The PDK used here is IHP SG13G2 with a modified .lib file: the timing, capacitance and power values were changed, while the .lef, .gds and wire RC files are unchanged. All results below are for the modified .lib, and differ from what the original PDK gives.

### config.mk
export PLATFORM = ihp-sg13g2
export DESIGN_NAME = hazard_ctrl
export DESIGN_NICKNAME = d
export VERILOG_FILES = /design/src/rtl/hazard_ctrl.sv
export SDC_FILE = /design/constraint.sdc
export NUM_CORES = 1
export LEC_CHECK = 0
export ABC_AREA = 0
export BUFFER_PORTS_ARGS = -buffer_cell sg13g2_buf_2
export CORE_ASPECT_RATIO = 0.75
export CORE_MARGIN = 18
export CORE_UTILIZATION = 54
export CTS_CLUSTER_DIAMETER = 30
export DETAILED_ROUTE_END_ITERATION = 6
export GPL_ROUTABILITY_DRIVEN = 0
export LIB_FILES = /design/modified/sg13g2_stdcell_typ_1p20V_25C.lib
export PLACE_DENSITY = 0.86
export SLEW_MARGIN = 20
export SYNTH_ARGS = -nofsm -noshare
export SYNTH_HDL_FRONTEND = slang
export SYNTH_SLANG_ARGS = --single-unit
### constraint.sdc
create_clock -name clk -period 1.4 [get_ports clk]
set_input_delay 0.07 -clock clk [delete_from_list [all_inputs] [get_ports clk]]
set_output_delay 0.07 -clock clk [all_outputs]
set_load 0.005 [all_outputs]
### src/rtl/hazard_ctrl.sv
// rtl/hazard_ctrl.sv - pipeline sequencing controller (load-use stall, branch flush, memory-wait freeze)
//
// Purpose:
//   Sits beside decode of the 5-stage MIPS core. It watches ID, ID/EX and EX/MEM, and drives:
//   - the stage enables;
//   - the ID/EX bubble;
//   - the taken-branch flushes;
//   - the PC source select.
//   It also keeps saturating counts of inserted bubbles and of flushed branches.
//
// Ports:
//   clk, rst                      clock, synchronous active-high reset
//   id_opcode, id_rs, id_rt       fields of the instruction sitting in ID
//   ex_mem_read, ex_rt            LW indicator and destination register of the instruction in EX
//   mem_branch, mem_zero          BEQ in MEM and its ALU zero flag
//   mem_busy                      data memory not ready this cycle
//   pc_write, pc_src              PC load enable, 1 = branch target
//   if_id_write .. mem_wb_write   pipeline latch enables
//   id_ex_bubble                  zero the ID/EX control fields
//   flush_if_id/id_ex/ex_mem      clear the respective latch on this edge
//   state                         FSM state (debug): 0 RUN, 1 LU_STALL, 2 MEM_WAIT
//   stall_cnt, flush_cnt          saturating statistics
module hazard_ctrl #(
   parameter int LU_STALL_CYCLES = 1,
   parameter int CNT_W           = 16
) (
   input  logic             clk,
   input  logic             rst,
   input  logic [5:0]       id_opcode,
   input  logic [4:0]       id_rs,
   input  logic [4:0]       id_rt,
   input  logic             ex_mem_read,
   input  logic [4:0]       ex_rt,
   input  logic             mem_branch,
   input  logic             mem_zero,
   input  logic             mem_busy,
   output logic             pc_write,
   output logic             pc_src,
   output logic             if_id_write,
   output logic             id_ex_write,
   output logic             id_ex_bubble,
   output logic             ex_mem_write,
   output logic             mem_wb_write,
   output logic             flush_if_id,
   output logic             flush_id_ex,
   output logic             flush_ex_mem,
   output logic [1:0]       state,
   output logic [CNT_W-1:0] stall_cnt,
   output logic [CNT_W-1:0] flush_cnt
);

   typedef enum logic [1:0] {
      RUN      = 2'd0,
      LU_STALL = 2'd1,
      MEM_WAIT = 2'd2
   } state_t;

   localparam logic [5:0] OP_RTYPE = 6'b000000;
   localparam logic [5:0] OP_LW    = 6'b100011;
   localparam logic [5:0] OP_SW    = 6'b101011;
   localparam logic [5:0] OP_BEQ   = 6'b000100;

   localparam logic [2:0]       LU_RELOAD = 3'(LU_STALL_CYCLES - 1);
   localparam logic [CNT_W-1:0] CNT_MAX   = {CNT_W{1'b1}};

   state_t           state_q, state_d;
   state_t           saved_q, saved_d;
   state_t           eff_state;
   logic [2:0]       lu_q, lu_d;
   logic [2:0]       saved_lu_q, saved_lu_d;
   logic [2:0]       eff_lu;
   logic [CNT_W-1:0] stall_q, flush_q;
   logic             stall_inc, flush_inc;

   logic uses_rs, uses_rt, lu_hit, taken;

   // Register usage of the instruction in ID; NOP and unknown opcodes read nothing.
   always_comb begin
      uses_rs = (id_opcode == OP_RTYPE) || (id_opcode == OP_LW) ||
                (id_opcode == OP_SW)    || (id_opcode == OP_BEQ);
      uses_rt = (id_opcode == OP_RTYPE) || (id_opcode == OP_SW) ||
                (id_opcode == OP_BEQ);
   end

   assign lu_hit = ex_mem_read && (ex_rt != 5'd0) &&
                   ((uses_rs && (ex_rt == id_rs)) || (uses_rt && (ex_rt == id_rt)));
   assign taken  = mem_branch && mem_zero;

   // While frozen in MEM_WAIT, the pre-freeze state is what the rules act on once the
   // memory releases. This lets a single cycle both leave the wait and resume the stall
   // or branch handling.
   always_comb begin
      if (state_q == MEM_WAIT) begin
         eff_state = saved_q;
         eff_lu    = saved_lu_q;
      end else begin
         eff_state = state_q;
         eff_lu    = lu_q;
      end
   end

   always_comb begin
      pc_write     = 1'b1;
      pc_src       = 1'b0;
      if_id_write  = 1'b1;
      id_ex_write  = 1'b1;
      id_ex_bubble = 1'b0;
      ex_mem_write = 1'b1;
      mem_wb_write = 1'b1;
      flush_if_id  = 1'b0;
      flush_id_ex  = 1'b0;
      flush_ex_mem = 1'b0;
      state_d      = eff_state;
      lu_d         = eff_lu;
      saved_d      = saved_q;
      saved_lu_d   = saved_lu_q;
      stall_inc    = 1'b0;
      flush_inc    = 1'b0;

      if (rst) begin
         pc_write     = 1'b0;
         if_id_write  = 1'b0;
         id_ex_bubble = 1'b1;
         state_d      = RUN;
         lu_d         = 3'd0;
      end else if (mem_busy) begin
         // Freeze everything; a taken branch stays parked in EX/MEM until release.
         pc_write     = 1'b0;
         if_id_write  = 1'b0;
         id_ex_write  = 1'b0;
         ex_mem_write = 1'b0;
         mem_wb_write = 1'b0;
         state_d      = MEM_WAIT;
         lu_d         = lu_q;
         saved_d      = eff_state;
         saved_lu_d   = eff_lu;
      end else if (taken) begin
         pc_src       = 1'b1;
         flush_if_id  = 1'b1;
         flush_id_ex  = 1'b1;
         flush_ex_mem = 1'b1;
         state_d      = RUN;
         lu_d         = 3'd0;
         flush_inc    = 1'b1;
      end else if (eff_state == LU_STALL) begin
         // The bubble now occupies EX, so lu_hit is meaningless here; just count down.
         pc_write     = 1'b0;
         if_id_write  = 1'b0;
         id_ex_bubble = 1'b1;
         stall_inc    = 1'b1;
         lu_d         = eff_lu - 3'd1;
         state_d      = (eff_lu == 3'd1) ? RUN : LU_STALL;
      end else if (lu_hit) begin
         pc_write     = 1'b0;
         if_id_write  = 1'b0;
         id_ex_bubble = 1'b1;
         stall_inc    = 1'b1;
         if (LU_STALL_CYCLES > 1) begin
            lu_d    = LU_RELOAD;
            state_d = LU_STALL;
         end
      end
   end

   always_ff @(posedge clk) begin
      if (rst) begin
         state_q    <= RUN;
         saved_q    <= RUN;
         lu_q       <= 3'd0;
         saved_lu_q <= 3'd0;
         stall_q    <= '0;
         flush_q    <= '0;
      end else begin
         state_q    <= state_d;
         saved_q    <= saved_d;
         lu_q       <= lu_d;
         saved_lu_q <= saved_lu_d;
         if (stall_inc && (stall_q != CNT_MAX)) stall_q <= stall_q + 1'b1;
         if (flush_inc && (flush_q != CNT_MAX)) flush_q <= flush_q + 1'b1;
      end
   end

   assign state     = state_q;
   assign stall_cnt = stall_q;
   assign flush_cnt = flush_q;

endmodule

### ihp-sg13g2_excerpts/config.mk
# From ihp-sg13g2/config.mk (excerpt)
# The design's config.mk overrides what is set with ?=.
export DONT_USE_CELLS += \
sg13g2_lgcp_1 \
sg13g2_sighold \
sg13g2_slgcp_1 \
sg13g2_dfrbp_2
export IO_PLACER_V ?= Metal2
export IO_PLACER_H ?= Metal3
export MIN_ROUTING_LAYER    ?= Metal2
export MAX_ROUTING_LAYER    ?= Metal5
### ihp-sg13g2_excerpts/tech.lef
# From ihp-sg13g2/lef/sg13g2_tech.lef (excerpt)
LAYER Metal1
  TYPE ROUTING ;
  DIRECTION HORIZONTAL ;
  PITCH 0.42 ;
  WIDTH 0.16 ;
END Metal1
LAYER Metal2
  TYPE ROUTING ;
  DIRECTION VERTICAL ;
  PITCH 0.48 ;
  WIDTH 0.20 ;
END Metal2
LAYER Metal3
  TYPE ROUTING ;
  DIRECTION HORIZONTAL ;
  PITCH 0.42 ;
  WIDTH 0.20 ;
END Metal3
LAYER Metal4
  TYPE ROUTING ;
  DIRECTION VERTICAL ;
  PITCH 0.48 ;
  WIDTH 0.20 ;
END Metal4
LAYER Metal5
  TYPE ROUTING ;
  DIRECTION HORIZONTAL ;
  PITCH 0.42 ;
  WIDTH 0.20 ;
END Metal5
# From ihp-sg13g2/lef/sg13g2_stdcell.lef (excerpt)
SITE CoreSite
  CLASS CORE ;
  SIZE 0.48 BY 3.78 ;
END CoreSite
### ihp-sg13g2_excerpts/setRC.tcl
# From ihp-sg13g2/setRC.tcl (excerpt)
# kohm/um and pF/um, for estimates until the routed wires are extracted.
set_layer_rc -layer Metal2 -resistance 2.53519E-03 -capacitance 1.69121E-04
set_layer_rc -layer Metal3 -resistance 1.54329E-03 -capacitance 1.82832E-04
set_layer_rc -layer Metal4 -resistance 6.31424E-04 -capacitance 1.66454E-04
set_layer_rc -layer Metal5 -resistance 6.84051E-04 -capacitance 8.57431E-05
set_wire_rc -signal -resistance 2.07259E-03 -capacitance 1.73072E-04
set_wire_rc -clock -resistance 2.48603E-03 -capacitance 1.44812E-04
### ihp-sg13g2_excerpts/modified/cells.lib
/* modified .lib: these are not the original PDK's values */
/* An excerpt, not the whole library; the values are the modified ones that the flow read. Cells:
   for some kinds of gate, the type with the most total area after synthesis (run 1). It also covers
   part of the worst setup path after layout (run 1). Some of that path's arcs have their delay
   table, with only the index points near the path's slews and loads. Where several tables fit an
   arc's edges, the slowest sets its delay; tables that set no delay on this path are left out. The
   other tables are samples, cut to their first index points. Everything else is left out. */
/* /design/modified/sg13g2_stdcell_typ_1p20V_25C.lib (modified) */
library (sg13g2_stdcell_typ_1p20V_25C) {
  delay_model : table_lookup;
  capacitive_load_unit (1,pf);
  leakage_power_unit : "1pW";
  time_unit : "1ns";
  voltage_unit : "1V";
  nom_voltage : 1.2;
  power_lut_template (POWER_7x7ds1) {
    variable_1 : input_transition_time;
    variable_2 : total_output_net_capacitance;
  }
  lu_table_template (TIMING_DELAY_7x7ds1) {
    variable_1 : input_net_transition;
    variable_2 : total_output_net_capacitance;
  }
  power_lut_template (passive_POWER_7x1ds1) {
    variable_1 : input_transition_time;
  }
  cell (sg13g2_a21oi_1) {
    area : 9.072;
    cell_leakage_power : 285.048;
    pin (Y) {
      direction : "output";
      function : "!((A1*A2)+B1)";
    }
    pin (A1) {
      direction : "input";
      capacitance : 0.00229058;
      rise_capacitance : 0.0022693;
      fall_capacitance : 0.00231186;
    }
    pin (A2) {
      direction : "input";
      capacitance : 0.00231761;
      rise_capacitance : 0.00235282;
      fall_capacitance : 0.0022824;
    }
    pin (B1) {
      direction : "input";
      capacitance : 0.0021875;
      rise_capacitance : 0.00224109;
      fall_capacitance : 0.00213392;
    }
  }
  cell (sg13g2_a221oi_1) {
    area : 14.5152;
    pin (Y) {
      direction : "output";
      function : "!((A1*A2)+(B1*B2)+C1)";
      timing () {
        related_pin : "C1";
        timing_sense : negative_unate;
        timing_type : combinational;
        when : "(!A1 * !A2 * B1 * !B2)";
        cell_fall (TIMING_DELAY_7x7ds1) {
          index_1 ("0.0186, 0.0966, 0.174");
          index_2 ("0.001, 0.0234");
          values ( \
            "0.0234045, 0.071293", \
            "0.046729, 0.114615", \
            "0.0593276, 0.147263" \
          );
        }
      }
    }
    pin (A1) {
      direction : "input";
      capacitance : 0.00225458;
      rise_capacitance : 0.00223535;
      fall_capacitance : 0.00227381;
    }
    pin (A2) {
      direction : "input";
      capacitance : 0.00228188;
      rise_capacitance : 0.00231858;
      fall_capacitance : 0.00224518;
    }
    pin (B1) {
      direction : "input";
      capacitance : 0.00222264;
      rise_capacitance : 0.00221632;
      fall_capacitance : 0.00222897;
    }
    pin (B2) {
      direction : "input";
      capacitance : 0.00229565;
      rise_capacitance : 0.00234479;
      fall_capacitance : 0.00224651;
    }
    pin (C1) {
      direction : "input";
      capacitance : 0.00217048;
      rise_capacitance : 0.00222936;
      fall_capacitance : 0.00211161;
    }
  }
  cell (sg13g2_and4_1) {
    area : 14.5152;
    cell_leakage_power : 276.474;
    pin (X) {
      direction : "output";
      function : "(A*B*C*D)";
      timing () {
        related_pin : "A";
        timing_sense : positive_unate;
        timing_type : combinational;
        cell_rise (TIMING_DELAY_7x7ds1) {
          index_1 ("0.0186, 0.0966, 0.174");
          index_2 ("0.001, 0.0234");
          values ( \
            "0.102405, 0.176985", \
            "0.129474, 0.204672", \
            "0.151583, 0.227605" \
          );
        }
      }
    }
    pin (A) {
      direction : "input";
      capacitance : 0.00218019;
      rise_capacitance : 0.00216789;
      fall_capacitance : 0.00219249;
    }
    pin (B) {
      direction : "input";
      capacitance : 0.00229613;
      rise_capacitance : 0.00232784;
      fall_capacitance : 0.00226441;
    }
    pin (C) {
      direction : "input";
      capacitance : 0.00229189;
      rise_capacitance : 0.00233217;
      fall_capacitance : 0.00225162;
    }
    pin (D) {
      direction : "input";
      capacitance : 0.00229922;
      rise_capacitance : 0.00234818;
      fall_capacitance : 0.00225025;
    }
  }
  cell (sg13g2_buf_1) {
    area : 7.2576;
    cell_leakage_power : 193.055;
    pin (X) {
      direction : "output";
      function : "A";
    }
    pin (A) {
      direction : "input";
      capacitance : 0.00185598;
      rise_capacitance : 0.00188004;
      fall_capacitance : 0.00183192;
    }
  }
  cell (sg13g2_buf_4) {
    area : 14.5152;
    pin (X) {
      direction : "output";
      function : "A";
      timing () {
        related_pin : "A";
        timing_sense : positive_unate;
        timing_type : combinational;
        cell_fall (TIMING_DELAY_7x7ds1) {
          index_1 ("0.0186, 0.0966");
          index_2 ("0.001, 0.0936");
          values ( \
            "0.075558, 0.153242", \
            "0.120813, 0.199717" \
          );
        }
      }
    }
    pin (A) {
      direction : "input";
      capacitance : 0.00303576;
      rise_capacitance : 0.00316454;
      fall_capacitance : 0.00290699;
    }
  }
  cell (sg13g2_dfrbpq_1) {
    area : 48.9888;
    cell_leakage_power : 852.562;
    pin (Q) {
      direction : "output";
      function : "IQ";
      timing () {
        related_pin : "CLK";
        timing_sense : non_unate;
        timing_type : rising_edge;
        cell_fall (TIMING_DELAY_7x7ds1) {
          index_1 ("0.0186, 0.0966, 0.174");
          index_2 ("0.001, 0.0234, 0.039");
          values ( \
            "0.118799, 0.161021, 0.187673", \
            "0.147758, 0.190077, 0.216834", \
            "0.167226, 0.209522, 0.236251" \
          );
        }
      }
    }
    pin (CLK) {
      direction : "input";
      capacitance : 0.00285277;
      rise_capacitance : 0.00305843;
      fall_capacitance : 0.00261283;
      internal_power () {
        rise_power (passive_POWER_7x1ds1) {
          index_1 ("0.0186, 0.0966, 0.174");
          values ( \
            "0.0127038, 0.0122596, 0.0122899" \
          );
        }
      }
    }
    pin (D) {
      direction : "input";
      capacitance : 0.00146221;
      rise_capacitance : 0.00145182;
      fall_capacitance : 0.00147261;
    }
    pin (RESET_B) {
      direction : "input";
      capacitance : 0.00523926;
      rise_capacitance : 0.00524949;
      fall_capacitance : 0.00523073;
    }
    ff (IQ,IQN) {
      clear : "RESET_B'";
      clocked_on : "CLK";
      next_state : "D";
    }
  }
  cell (sg13g2_inv_1) {
    area : 5.4432;
    cell_leakage_power : 124.116;
    pin (Y) {
      direction : "output";
      function : "!(A)";
      timing () {
        related_pin : "A";
        timing_sense : negative_unate;
        timing_type : combinational;
        cell_rise (TIMING_DELAY_7x7ds1) {
          index_1 ("0.0186, 0.0966, 0.174");
          index_2 ("0.001, 0.0234");
          values ( \
            "0.0234438, 0.0967825", \
            "0.0454101, 0.145212", \
            "0.0563836, 0.183574" \
          );
        }
      }
    }
    pin (A) {
      direction : "input";
      capacitance : 0.00217926;
      rise_capacitance : 0.00221859;
      fall_capacitance : 0.00213994;
    }
  }
  cell (sg13g2_mux2_1) {
    area : 18.144;
    cell_leakage_power : 480.361;
    pin (X) {
      direction : "output";
      function : "(!S*A0)+(S*A1)";
      timing () {
        related_pin : "A0";
        timing_sense : positive_unate;
        timing_type : combinational;
        cell_rise (TIMING_DELAY_7x7ds1) {
          index_1 ("0.0186, 0.0966");
          index_2 ("0.001, 0.0234");
          values ( \
            "0.0738744, 0.139909", \
            "0.107082, 0.173428" \
          );
        }
      }
    }
    pin (A0) {
      direction : "input";
      capacitance : 0.00233566;
      rise_capacitance : 0.00237133;
      fall_capacitance : 0.00229999;
    }
    pin (A1) {
      direction : "input";
      capacitance : 0.00242307;
      rise_capacitance : 0.0024586;
      fall_capacitance : 0.00238755;
    }
    pin (S) {
      direction : "input";
      capacitance : 0.00424226;
      rise_capacitance : 0.00428114;
      fall_capacitance : 0.00420339;
    }
  }
  cell (sg13g2_nand2_1) {
    area : 7.2576;
    cell_leakage_power : 127.556;
    pin (Y) {
      direction : "output";
      function : "!(A*B)";
    }
    pin (A) {
      direction : "input";
      capacitance : 0.00222217;
      rise_capacitance : 0.00225428;
      fall_capacitance : 0.00219005;
    }
    pin (B) {
      direction : "input";
      capacitance : 0.00229315;
      rise_capacitance : 0.00238394;
      fall_capacitance : 0.00220235;
    }
  }
  cell (sg13g2_nand2b_2) {
    area : 14.5152;
    pin (Y) {
      direction : "output";
      function : "!(!A_N*B)";
      timing () {
        related_pin : "A_N";
        timing_sense : positive_unate;
        timing_type : combinational;
        cell_fall (TIMING_DELAY_7x7ds1) {
          index_1 ("0.0186, 0.0966");
          index_2 ("0.001, 0.0468");
          values ( \
            "0.0968456, 0.216468", \
            "0.140745, 0.260626" \
          );
        }
      }
    }
    pin (A_N) {
      direction : "input";
      capacitance : 0.00169375;
      rise_capacitance : 0.00171871;
      fall_capacitance : 0.00166881;
    }
    pin (B) {
      direction : "input";
      capacitance : 0.00432406;
      rise_capacitance : 0.00439545;
      fall_capacitance : 0.00425266;
    }
  }
  cell (sg13g2_nor2_1) {
    area : 7.2576;
    cell_leakage_power : 174.969;
    pin (Y) {
      direction : "output";
      function : "!(A+B)";
      timing () {
        related_pin : "A";
        timing_sense : negative_unate;
        timing_type : combinational;
        cell_rise (TIMING_DELAY_7x7ds1) {
          index_1 ("0.0186, 0.0966");
          index_2 ("0.001, 0.0234, 0.039");
          values ( \
            "0.0339778, 0.140063, 0.212784", \
            "0.0531446, 0.165272, 0.238238" \
          );
        }
      }
      internal_power () {
        related_pin : "B";
        rise_power (POWER_7x7ds1) {
          index_1 ("0.0186, 0.0966, 0.174");
          index_2 ("0.001, 0.0234, 0.039");
          values ( \
            "0.00150292, 0.00178403, 0.00178571", \
            "0.00144679, 0.0016136, 0.0016375", \
            "0.00155047, 0.00159872, 0.00161153" \
          );
        }
      }
    }
    pin (A) {
      direction : "input";
      capacitance : 0.00209807;
      rise_capacitance : 0.0020784;
      fall_capacitance : 0.00211773;
    }
    pin (B) {
      direction : "input";
      capacitance : 0.00201415;
      rise_capacitance : 0.00206501;
      fall_capacitance : 0.00196328;
    }
  }
  cell (sg13g2_o21ai_1) {
    area : 9.072;
    cell_leakage_power : 262.145;
    pin (Y) {
      direction : "output";
      function : "!((A1+A2)*B1)";
      timing () {
        related_pin : "A2";
        timing_sense : negative_unate;
        timing_type : combinational;
        cell_rise (TIMING_DELAY_7x7ds1) {
          index_1 ("0.0186, 0.0966");
          index_2 ("0.001, 0.0234");
          values ( \
            "0.0637473, 0.235837", \
            "0.0958082, 0.274671" \
          );
        }
      }
    }
    pin (A1) {
      direction : "input";
      capacitance : 0.00350641;
      rise_capacitance : 0.00360275;
      fall_capacitance : 0.00341008;
    }
    pin (A2) {
      direction : "input";
      capacitance : 0.00347422;
      rise_capacitance : 0.00366864;
      fall_capacitance : 0.00327981;
    }
    pin (B1) {
      direction : "input";
      capacitance : 0.00333802;
      rise_capacitance : 0.0034316;
      fall_capacitance : 0.00324443;
    }
  }
  cell (sg13g2_or4_1) {
    area : 14.5152;
    cell_leakage_power : 157.618;
    pin (X) {
      direction : "output";
      function : "(A+B+C+D)";
      timing () {
        related_pin : "C";
        timing_sense : positive_unate;
        timing_type : combinational;
        cell_fall (TIMING_DELAY_7x7ds1) {
          index_1 ("0.0966, 0.174, 0.3294");
          index_2 ("0.001, 0.0234, 0.039");
          values ( \
            "0.216807, 0.315432, 0.362468", \
            "0.240951, 0.34054, 0.387634", \
            "0.279368, 0.382325, 0.430172" \
          );
        }
      }
    }
    pin (A) {
      direction : "input";
      capacitance : 0.00214792;
      rise_capacitance : 0.00215885;
      fall_capacitance : 0.00213698;
    }
    pin (B) {
      direction : "input";
      capacitance : 0.00207263;
      rise_capacitance : 0.00210177;
      fall_capacitance : 0.00204351;
    }
    pin (C) {
      direction : "input";
      capacitance : 0.00204544;
      rise_capacitance : 0.00208776;
      fall_capacitance : 0.00200314;
    }
    pin (D) {
      direction : "input";
      capacitance : 0.0019773;
      rise_capacitance : 0.00206385;
      fall_capacitance : 0.00189075;
    }
  }
  cell (sg13g2_tiehi) {
    area : 7.2576;
    cell_leakage_power : 95.2284;
    pin (L_HI) {
      direction : "output";
      function : "1";
    }
  }
  cell (sg13g2_xnor2_1) {
    area : 14.5152;
    cell_leakage_power : 432.383;
    pin (Y) {
      direction : "output";
      function : "!(A^B)";
      timing () {
        related_pin : "A";
        timing_sense : non_unate;
        timing_type : combinational;
        cell_rise (TIMING_DELAY_7x7ds1) {
          index_1 ("0.0186, 0.0966, 0.174");
          index_2 ("0.001, 0.0234");
          values ( \
            "0.0462367, 0.158453", \
            "0.0696471, 0.185796", \
            "0.0841901, 0.209412" \
          );
        }
      }
      internal_power () {
        related_pin : "B";
        rise_power (POWER_7x7ds1) {
          index_1 ("0.0186, 0.0966, 0.174");
          index_2 ("0.001, 0.0234");
          values ( \
            "0.00835239, 0.00831768", \
            "0.00799834, 0.00816388", \
            "0.0080042, 0.00817851" \
          );
        }
      }
    }
    pin (A) {
      direction : "input";
      capacitance : 0.00489096;
      rise_capacitance : 0.00491983;
      fall_capacitance : 0.00486208;
    }
    pin (B) {
      direction : "input";
      capacitance : 0.00442683;
      rise_capacitance : 0.00444536;
      fall_capacitance : 0.0044083;
    }
  }
}
(results with the modified .lib)
======== Use of the excerpt's cells after synthesis (run 1) ========
cells by type
  cell                           count  area of all instances (µm²)
  dfrbpq_1                       42     2057.5
  nor2_1                         36     261.3
  xnor2_1                        14     203.2
  a21oi_1                        19     172.4
  o21ai_1                        15     136.1
  mux2_1                         7      127.0
  nand2_1                        16     116.1
  and4_1                         6      87.1
  inv_1                          16     87.1
  buf_1                          11     79.8
  or4_1                          4      58.1
  a221oi_1                       2      29.0
  buf_4                          1      14.5
  nand2b_2                       1      14.5
  tiehi                          1      7.3
  types not in the excerpt (14)  88     932.5
  total                          279    4383.5

======== Slew, load and delay along the final worst setup path (run 1) ========
Loads are pin plus wire capacitance. Wire resistance can move a delay away from a plain table lookup.
start of the path
  path type ............................... reg-to-reg
  clock arrival at the launching flip-flop .. 0.2795 ns
arcs
  cell      pins      edges         input wire delay (ns)  slew at the input (ns)  load (pF)  arc delay (ns)
  dfrbpq_1  CLK to Q  rise to fall  0.0000                 0.0534                  0.0069     0.1429
  nand2b_2  A_N to Y  fall to fall  0.0000                 0.0234                  0.0078     0.1173
  o21ai_1   A2 to Y   fall to rise  0.0001                 0.0514                  0.0151     0.1873
  buf_2     A to X    rise to rise  0.0003                 0.1952                  0.0124     0.1703
  a221oi_1  C1 to Y   rise to fall  0.0000                 0.0516                  0.0109     0.0581
  or4_1     C to X    fall to fall  0.0002                 0.1077                  0.0084     0.2529
  buf_4     A to X    fall to fall  0.0001                 0.0651                  0.0349     0.1308
  or3_1     C to X    fall to fall  0.0009                 0.0497                  0.0044     0.1532
  a21oi_1   A2 to Y   fall to rise  0.0000                 0.0428                  0.0054     0.0835
end of the path
  arrival time ............................ 1.5775 ns
  required time ........................... 1.5859 ns
  slack ................................... 0.0084 ns

(results with the modified .lib)
==> results.tsv, run 1 <==
metric	value	unit
antenna violations before repair	0	
Clock power frac	0.261	
Max Cap Viol	0	
CTS root buf	buf_4	
first-pass GRT wire length	14200	um
area leader, netlist	dfrbpq_1	
synthesized area per cell	15.7	um2
n_taps	0	
CTS sink count	42	
Metal4 WL	362	um
hold_buf cts	0	
Die Y	114	um
number of routed nets with antenna violations	0	
worst vdd ir	4.58	mV
IO buf count	70	
Slew @ Worst Pin	299	ps
Initial DRT Pass Iterations	4	
Post-Synthesis Cells	279	
largest net degree at the start of global routing	9	
crit path capture type	flop	
wl on Metal2	5380	um
Switching Power	0.357	mW
# setup viols final	0	
Nets	449	
Clk Latency, worst-skew pair	280	ps
Netlist cell types	29	
Area growth, synth to finish	31.0	%
final slew viol count	0	
Gate power share	0.047	
setup_tns	0	ps
P_int	2.33	mW
top post-synthesis cells by area	dfrbpq_1 47%, nor2_1 6.0%, xnor2_1 4.6%, xor2_1 4.3%, a21oi_1 3.9%	
peak fanout along the critical path	8	
xor-xnor portion of the synthesized cell area	0.0894	
required time of the worst setup path	1590	ps
Placement Setup Slack	-9.03	ps
top cell type's share of synthesized area	0.469	
fin crit period	1390	ps
clk_skew	5.71	ps
die outline area	0.0160	mm2
register share of total power	0.692	
WS Path Type	flop to flop	
Remaining DRCs	0	
grt ovf	0	
final hold vios	0	
Initial Utilization	0.559	
CP Launch Type	flop	
Synth Warn #	1	
Core Rows	20	
synthesized area	0.00438	mm2
RSZ-0062 raised after global routing	true	
largest family of logic cells by synthesized area	simple AND/OR/NAND/NOR gates	
CP arrival	1580	ps
io pins	71	
multiplexer share of the synthesized area	0.0290	
width of the die	140	um
total CTS buffers	9	
Core Area	0.00784	mm2
Iteration-0 DRC Markers	142	
Routed wire per std cell	21.6	um
Sw Share	0.133	
CTS clk-pin slew, worst paths	60	ps
via count	2285	
Yosys reg bits	42	
Seq/Total Area, Yosys	0.469	
fin crit share	0.994	
H-tree levels	3	
ratio of cells with drive above 1 in the final layout	0.223	
class of the worst hold path	input port to flop	
WL final	9210	um
post-synthesis simple-gate area fraction	0.269	
antenna diode count	0	
Leakage	276	nW
number of global-route vias before repair	2328	
Final Worst Setup Slack	8.40	ps
detailed placer's ending HPWL	7250	um
max-fanout violation count	0	
status	finished clean	
Slew HR	0.881	
Metal3 wire len	3470	um
gr usage total	0.0800	
Compound-Gate Fraction of Synth Area	0.0964	
maximum clock path buffer count	2	
post-DR vias/cell	5.36	
PD cells	469	mW/mm2
CTS tree	built	
Fmax	0.719	GHz
sequential cells by signal, summed over array words and instances, names as in the netlist:
signal      cells
flush_cnt      16
lu_q            3
saved_lu_q      3
saved_q         2
stall_cnt      16
state           2
area by class of cell:
class	instances	area, um2
multi-input cells	206	2130
fillers	370	2090
flip-flops and latches	42	2060
repair buffers	105	940
tie cells	42	305
clock buffers	15	218
inverters	16	92.5
path summary, 6_finish.rpt:
check | start | to | slack, ps | cells after the start
setup / recovery | state[0] | stall_cnt[6] | 8 | 8
hold / removal | rst | stall_cnt[9] | 100 | 3
setup reg to reg | state[0] | stall_cnt[6] | 8 | 8
hold reg to reg | lu_q[2] | lu_q[2] | 250 | 2
cells in the final DEF, fill, tap and decap left out, types with 7 or more instances in the layout:
cell type  Yosys  layout
a21oi_1       19      18
buf_1         11      29
buf_2          2      72
buf_4          1      17
dfrbpq_1      42      42
inv_1         16      15
mux2_1         7       7
nand2_1       16      16
nand3_1       11      11
nor2_1        36      36
nor2b_1       10      10
nor3_1        13      12
o21ai_1       15      15
tiehi          1      42
xnor2_1       14      14
xor2_1        13      13
power by group through the flow:
stage | clock (mW) | combinational [mW] | sequential [mW]
2_1_floorplan | 0 | 0.0623 | 1.89
3_3_place_gp | 0 | 0.116 | 1.89
3_5_place_dp | 0 | 0.119 | 1.89
4_1_cts | 0.712 | 0.120 | 1.86
5_1_grt | 0.761 | 0.141 | 1.86
6_report | 0.702 | 0.127 | 1.86
through the flow:
stage	cell area (um2)	hold WS (ps)	std cells	power, mW	utilization
after floorplan	4680	194	320	1.95	-
after global placement	5400	222	403	2.01	0.689
after detailed placement	5400	232	403	2.01	0.689
after CTS	5630	95.1	419	2.69	0.718
after global routing	5740	86.0	426	2.76	0.733
final	5740	101	426	2.69	0.733
worst max-delay path, cell delays in order, from the launching register on:
cell      delay, ps
dfrbpq_1        140
nand2b_2        120
o21ai_1         190
buf_2           170
a221oi_1         60
or4_1           250
buf_4           130
or3_1           150
a21oi_1          80
routing by layer:
layer	vias to the layer above	part of all wire	global-route usage
Metal3	68	0.38	0.115
Metal5	-	0	0
Metal1	1232	-	-
Metal2	985	0.58	0.214
Metal4	0	0.039	0.00735
Yosys cell counts, drive strengths merged:
| cell type | instances |
|---|---|
| dfrbpq | 42 |
| nor2 | 36 |
| a21oi | 19 |
| inv | 16 |
| nand2 | 16 |
| o21ai | 15 |
| buf | 14 |
| xnor2 | 14 |
| nor3 | 13 |
| xor2 | 13 |
| nand3 | 11 |
| nor2b | 10 |
| mux2 | 7 |
| nand2b | 7 |
| and2 | 6 |
| and4 | 6 |
| nor4 | 6 |
| a21o | 5 |
| nand4 | 5 |
| or4 | 4 |
| and3 | 3 |
| or2 | 3 |
| or3 | 3 |
| a221oi | 2 |
| a22oi | 2 |
| tiehi | 1 |
what timing repair did:
action,CTS,global route
resized for setup,1,11
pin swaps,1,4
setup endpoints to repair,5,12
endpoints found under the hold margin,0,0
setup buffers,1,7
logic make-up after synthesis:
family,after synthesis
flops,42
simple gates,129
other cells,1
xor+xnor,27
compound gates,43
mux,7
buf+inv,30
Power figures use the tool's default switching activity.
==> run 2, diff against run 1 <==
Settings changed: CORE_UTILIZATION 54 to 49, PLACE_DENSITY 0.86 to 0.82.
Clock period 1.4 ns to 1.2 ns, I/O delays scaled along.
(results with the modified .lib)
==> run 2 against run 1 <==
The flow now finishes with violations (negative setup slack). Critical path depth unchanged. Sequential cell count did not move. Hold slack got worse by 17 ps. Critical path type unchanged.
==> results.tsv, run 2 (same netlist as run 1, synthesis figures left out) <==
metric	value	unit	change
worst vdd ir	8.34	mV	+82%
final hold vios	0		unchanged
Fillers	425		+15%
Routed wire per std cell	21.2	um	-1.8%
wl on Metal2	5500	um	+2.2%
failing checks	negative setup slack		
Register Area	0.00206	mm2	+0.26%
H-tree levels	3		unchanged
Nets	473		+5.3%
Worst Hold Launch	rst		
clk_skew	6.79	ps	+1.08 ps
number of global-route vias before repair	2409		+3.5%
die outline area	0.0171	mm2	+7.2%
CTS clk-pin slew, worst paths	60	ps	about the same
Area growth, synth to finish	37.5	%	
fin crit share	1.13		+0.136
required time of the worst setup path	1380	ps	-210 ps
# setup viols final	15		+15
RSZ-0062 raised after global routing	true		
n_taps	0		unchanged
status	complete, but fails checks		
setup_tns	-1430	ps	-1430 ps
width of the die	145	um	+3.7%
Leakage	336	nW	+21%
CTS root buf	buf_4		
Core Rows	21		+5.0%
Placement Setup Slack	-232	ps	-223 ps
Max Cap Viol	0		unchanged
Final Worst Setup Slack	-156	ps	-165 ps
final slew viol count	0		unchanged
Reg-to-Reg Start	state[0]		
CP Launch Type	flop		
Remaining DRCs	0		unchanged
cells on worst reg2reg path	8		unchanged
number of routed nets with antenna violations	0		unchanged
WS Path Type	flop to flop		
peak fanout along the critical path	8		unchanged
antenna diode count	0		unchanged
maximum clock path buffer count	2		unchanged
WL final	9580	um	+4.0%
CP arrival	1540	ps	-40 ps
io pins	71		unchanged
Slew HR	0.893		+0.0121
max-fanout violation count	0		unchanged
detailed placer's ending HPWL	7580	um	+4.7%
commonest non-fill, non-tap cell in the layout	buf_2		
ratio of cells with drive above 1 in the final layout	0.255		+0.0320
total CTS buffers	9		unchanged
class of the worst hold path	input port to flop		
Clk Latency, worst-skew pair	270	ps	about the same
crit path capture type	flop		
Slew @ Worst Pin	269	ps	-30.5 ps
post-layout util	0.697		-0.0360
Hold Slack	83.4	ps	-17.3 ps
gr usage total	0.0751		-0.00489
antenna violations before repair	0		unchanged
via count	2366		+3.5%
CTS tree	built		
largest net degree at the start of global routing	9		unchanged
Metal3 wire len	3640	um	+4.9%
Iteration-0 DRC Markers	103		-27%
Worst Hold Depth	3		unchanged
Multi-input gate area	0.00222	mm2	+4.2%
CTS sink count	42		unchanged
Top Layer Used	Metal4		
IO buf count	70		unchanged
PD cells	525	mW/mm2	+12%
first-pass GRT wire length	14900	um	+5.0%
CP Launch Point	state[0]		
Initial DRT Pass Iterations	4		unchanged
Fmax	0.737	GHz	+2.6%
Die Y	118	um	+3.4%
grt ovf	0		unchanged
Core Area	0.00865	mm2	+10%
Metal4 WL	438	um	+21%
post-DR vias/cell	5.25		-2.2%
Initial Utilization	0.507		-0.0524
fin crit period	1360	ps	-35.5 ps
most frequent cells in the layout	79 x buf_2, 48 x buf_1, 42 x tiehi		
## run 2: cell type report
type / instances / area share
repair buffers: 129 / 0.186
clock buffers: 16 / 0.0373
inverters: 16 / 0.0154
tie cells: 42 / 0.0506
flip-flops and latches: 42 / 0.342
multi-input cells: 206 / 0.368
## run 2: worst max-delay path, stage by stage, from the launching register on
cell,delay [ps]
dfrbpq_1,140
nand2b_2,110
o21ai_1,180
buf_2,170
a221oi_1,50
or4_1,270
buf_8,120
or3_1,160
a21oi_2,60
## run 2: final timing paths
check / end / slack [ps]
hold reg to reg: lu_q[1] / 250
setup / recovery: stall_cnt[7] / -160
hold / removal: stall_cnt[7] / 80
setup reg to reg: stall_cnt[7] / -160
## run 2: per-stage QoR
stage	instance area, um2	power, mW	instances
after global placement	5570	2.35	425
after global routing	6030	3.24	451
after floorplan	4690	2.28	320
after CTS	5910	3.17	448
final	6030	3.16	451
after detailed placement	5570	2.36	425
## run 2: power by group
group | switching [mW] | internal (mW)
combinational | 0.0853 | 0.0770
sequential | 0.00239 | 2.17
clock | 0.333 | 0.495
## run 2: repair_timing
action	in CTS	in global routing
resized for setup	11	15
hold buffers	1	0
setup buffers	6	5
hold endpoints to repair	1	0
endpoints found under the setup margin	15	32
pin swaps	11	13
## run 2: per-layer routing
metal | vias up | GRT usage
Metal5 | - | 0
Metal4 | 0 | 0.00274
Metal3 | 71 | 0.107
Metal2 | 1009 | 0.204
Metal1 | 1286 | -
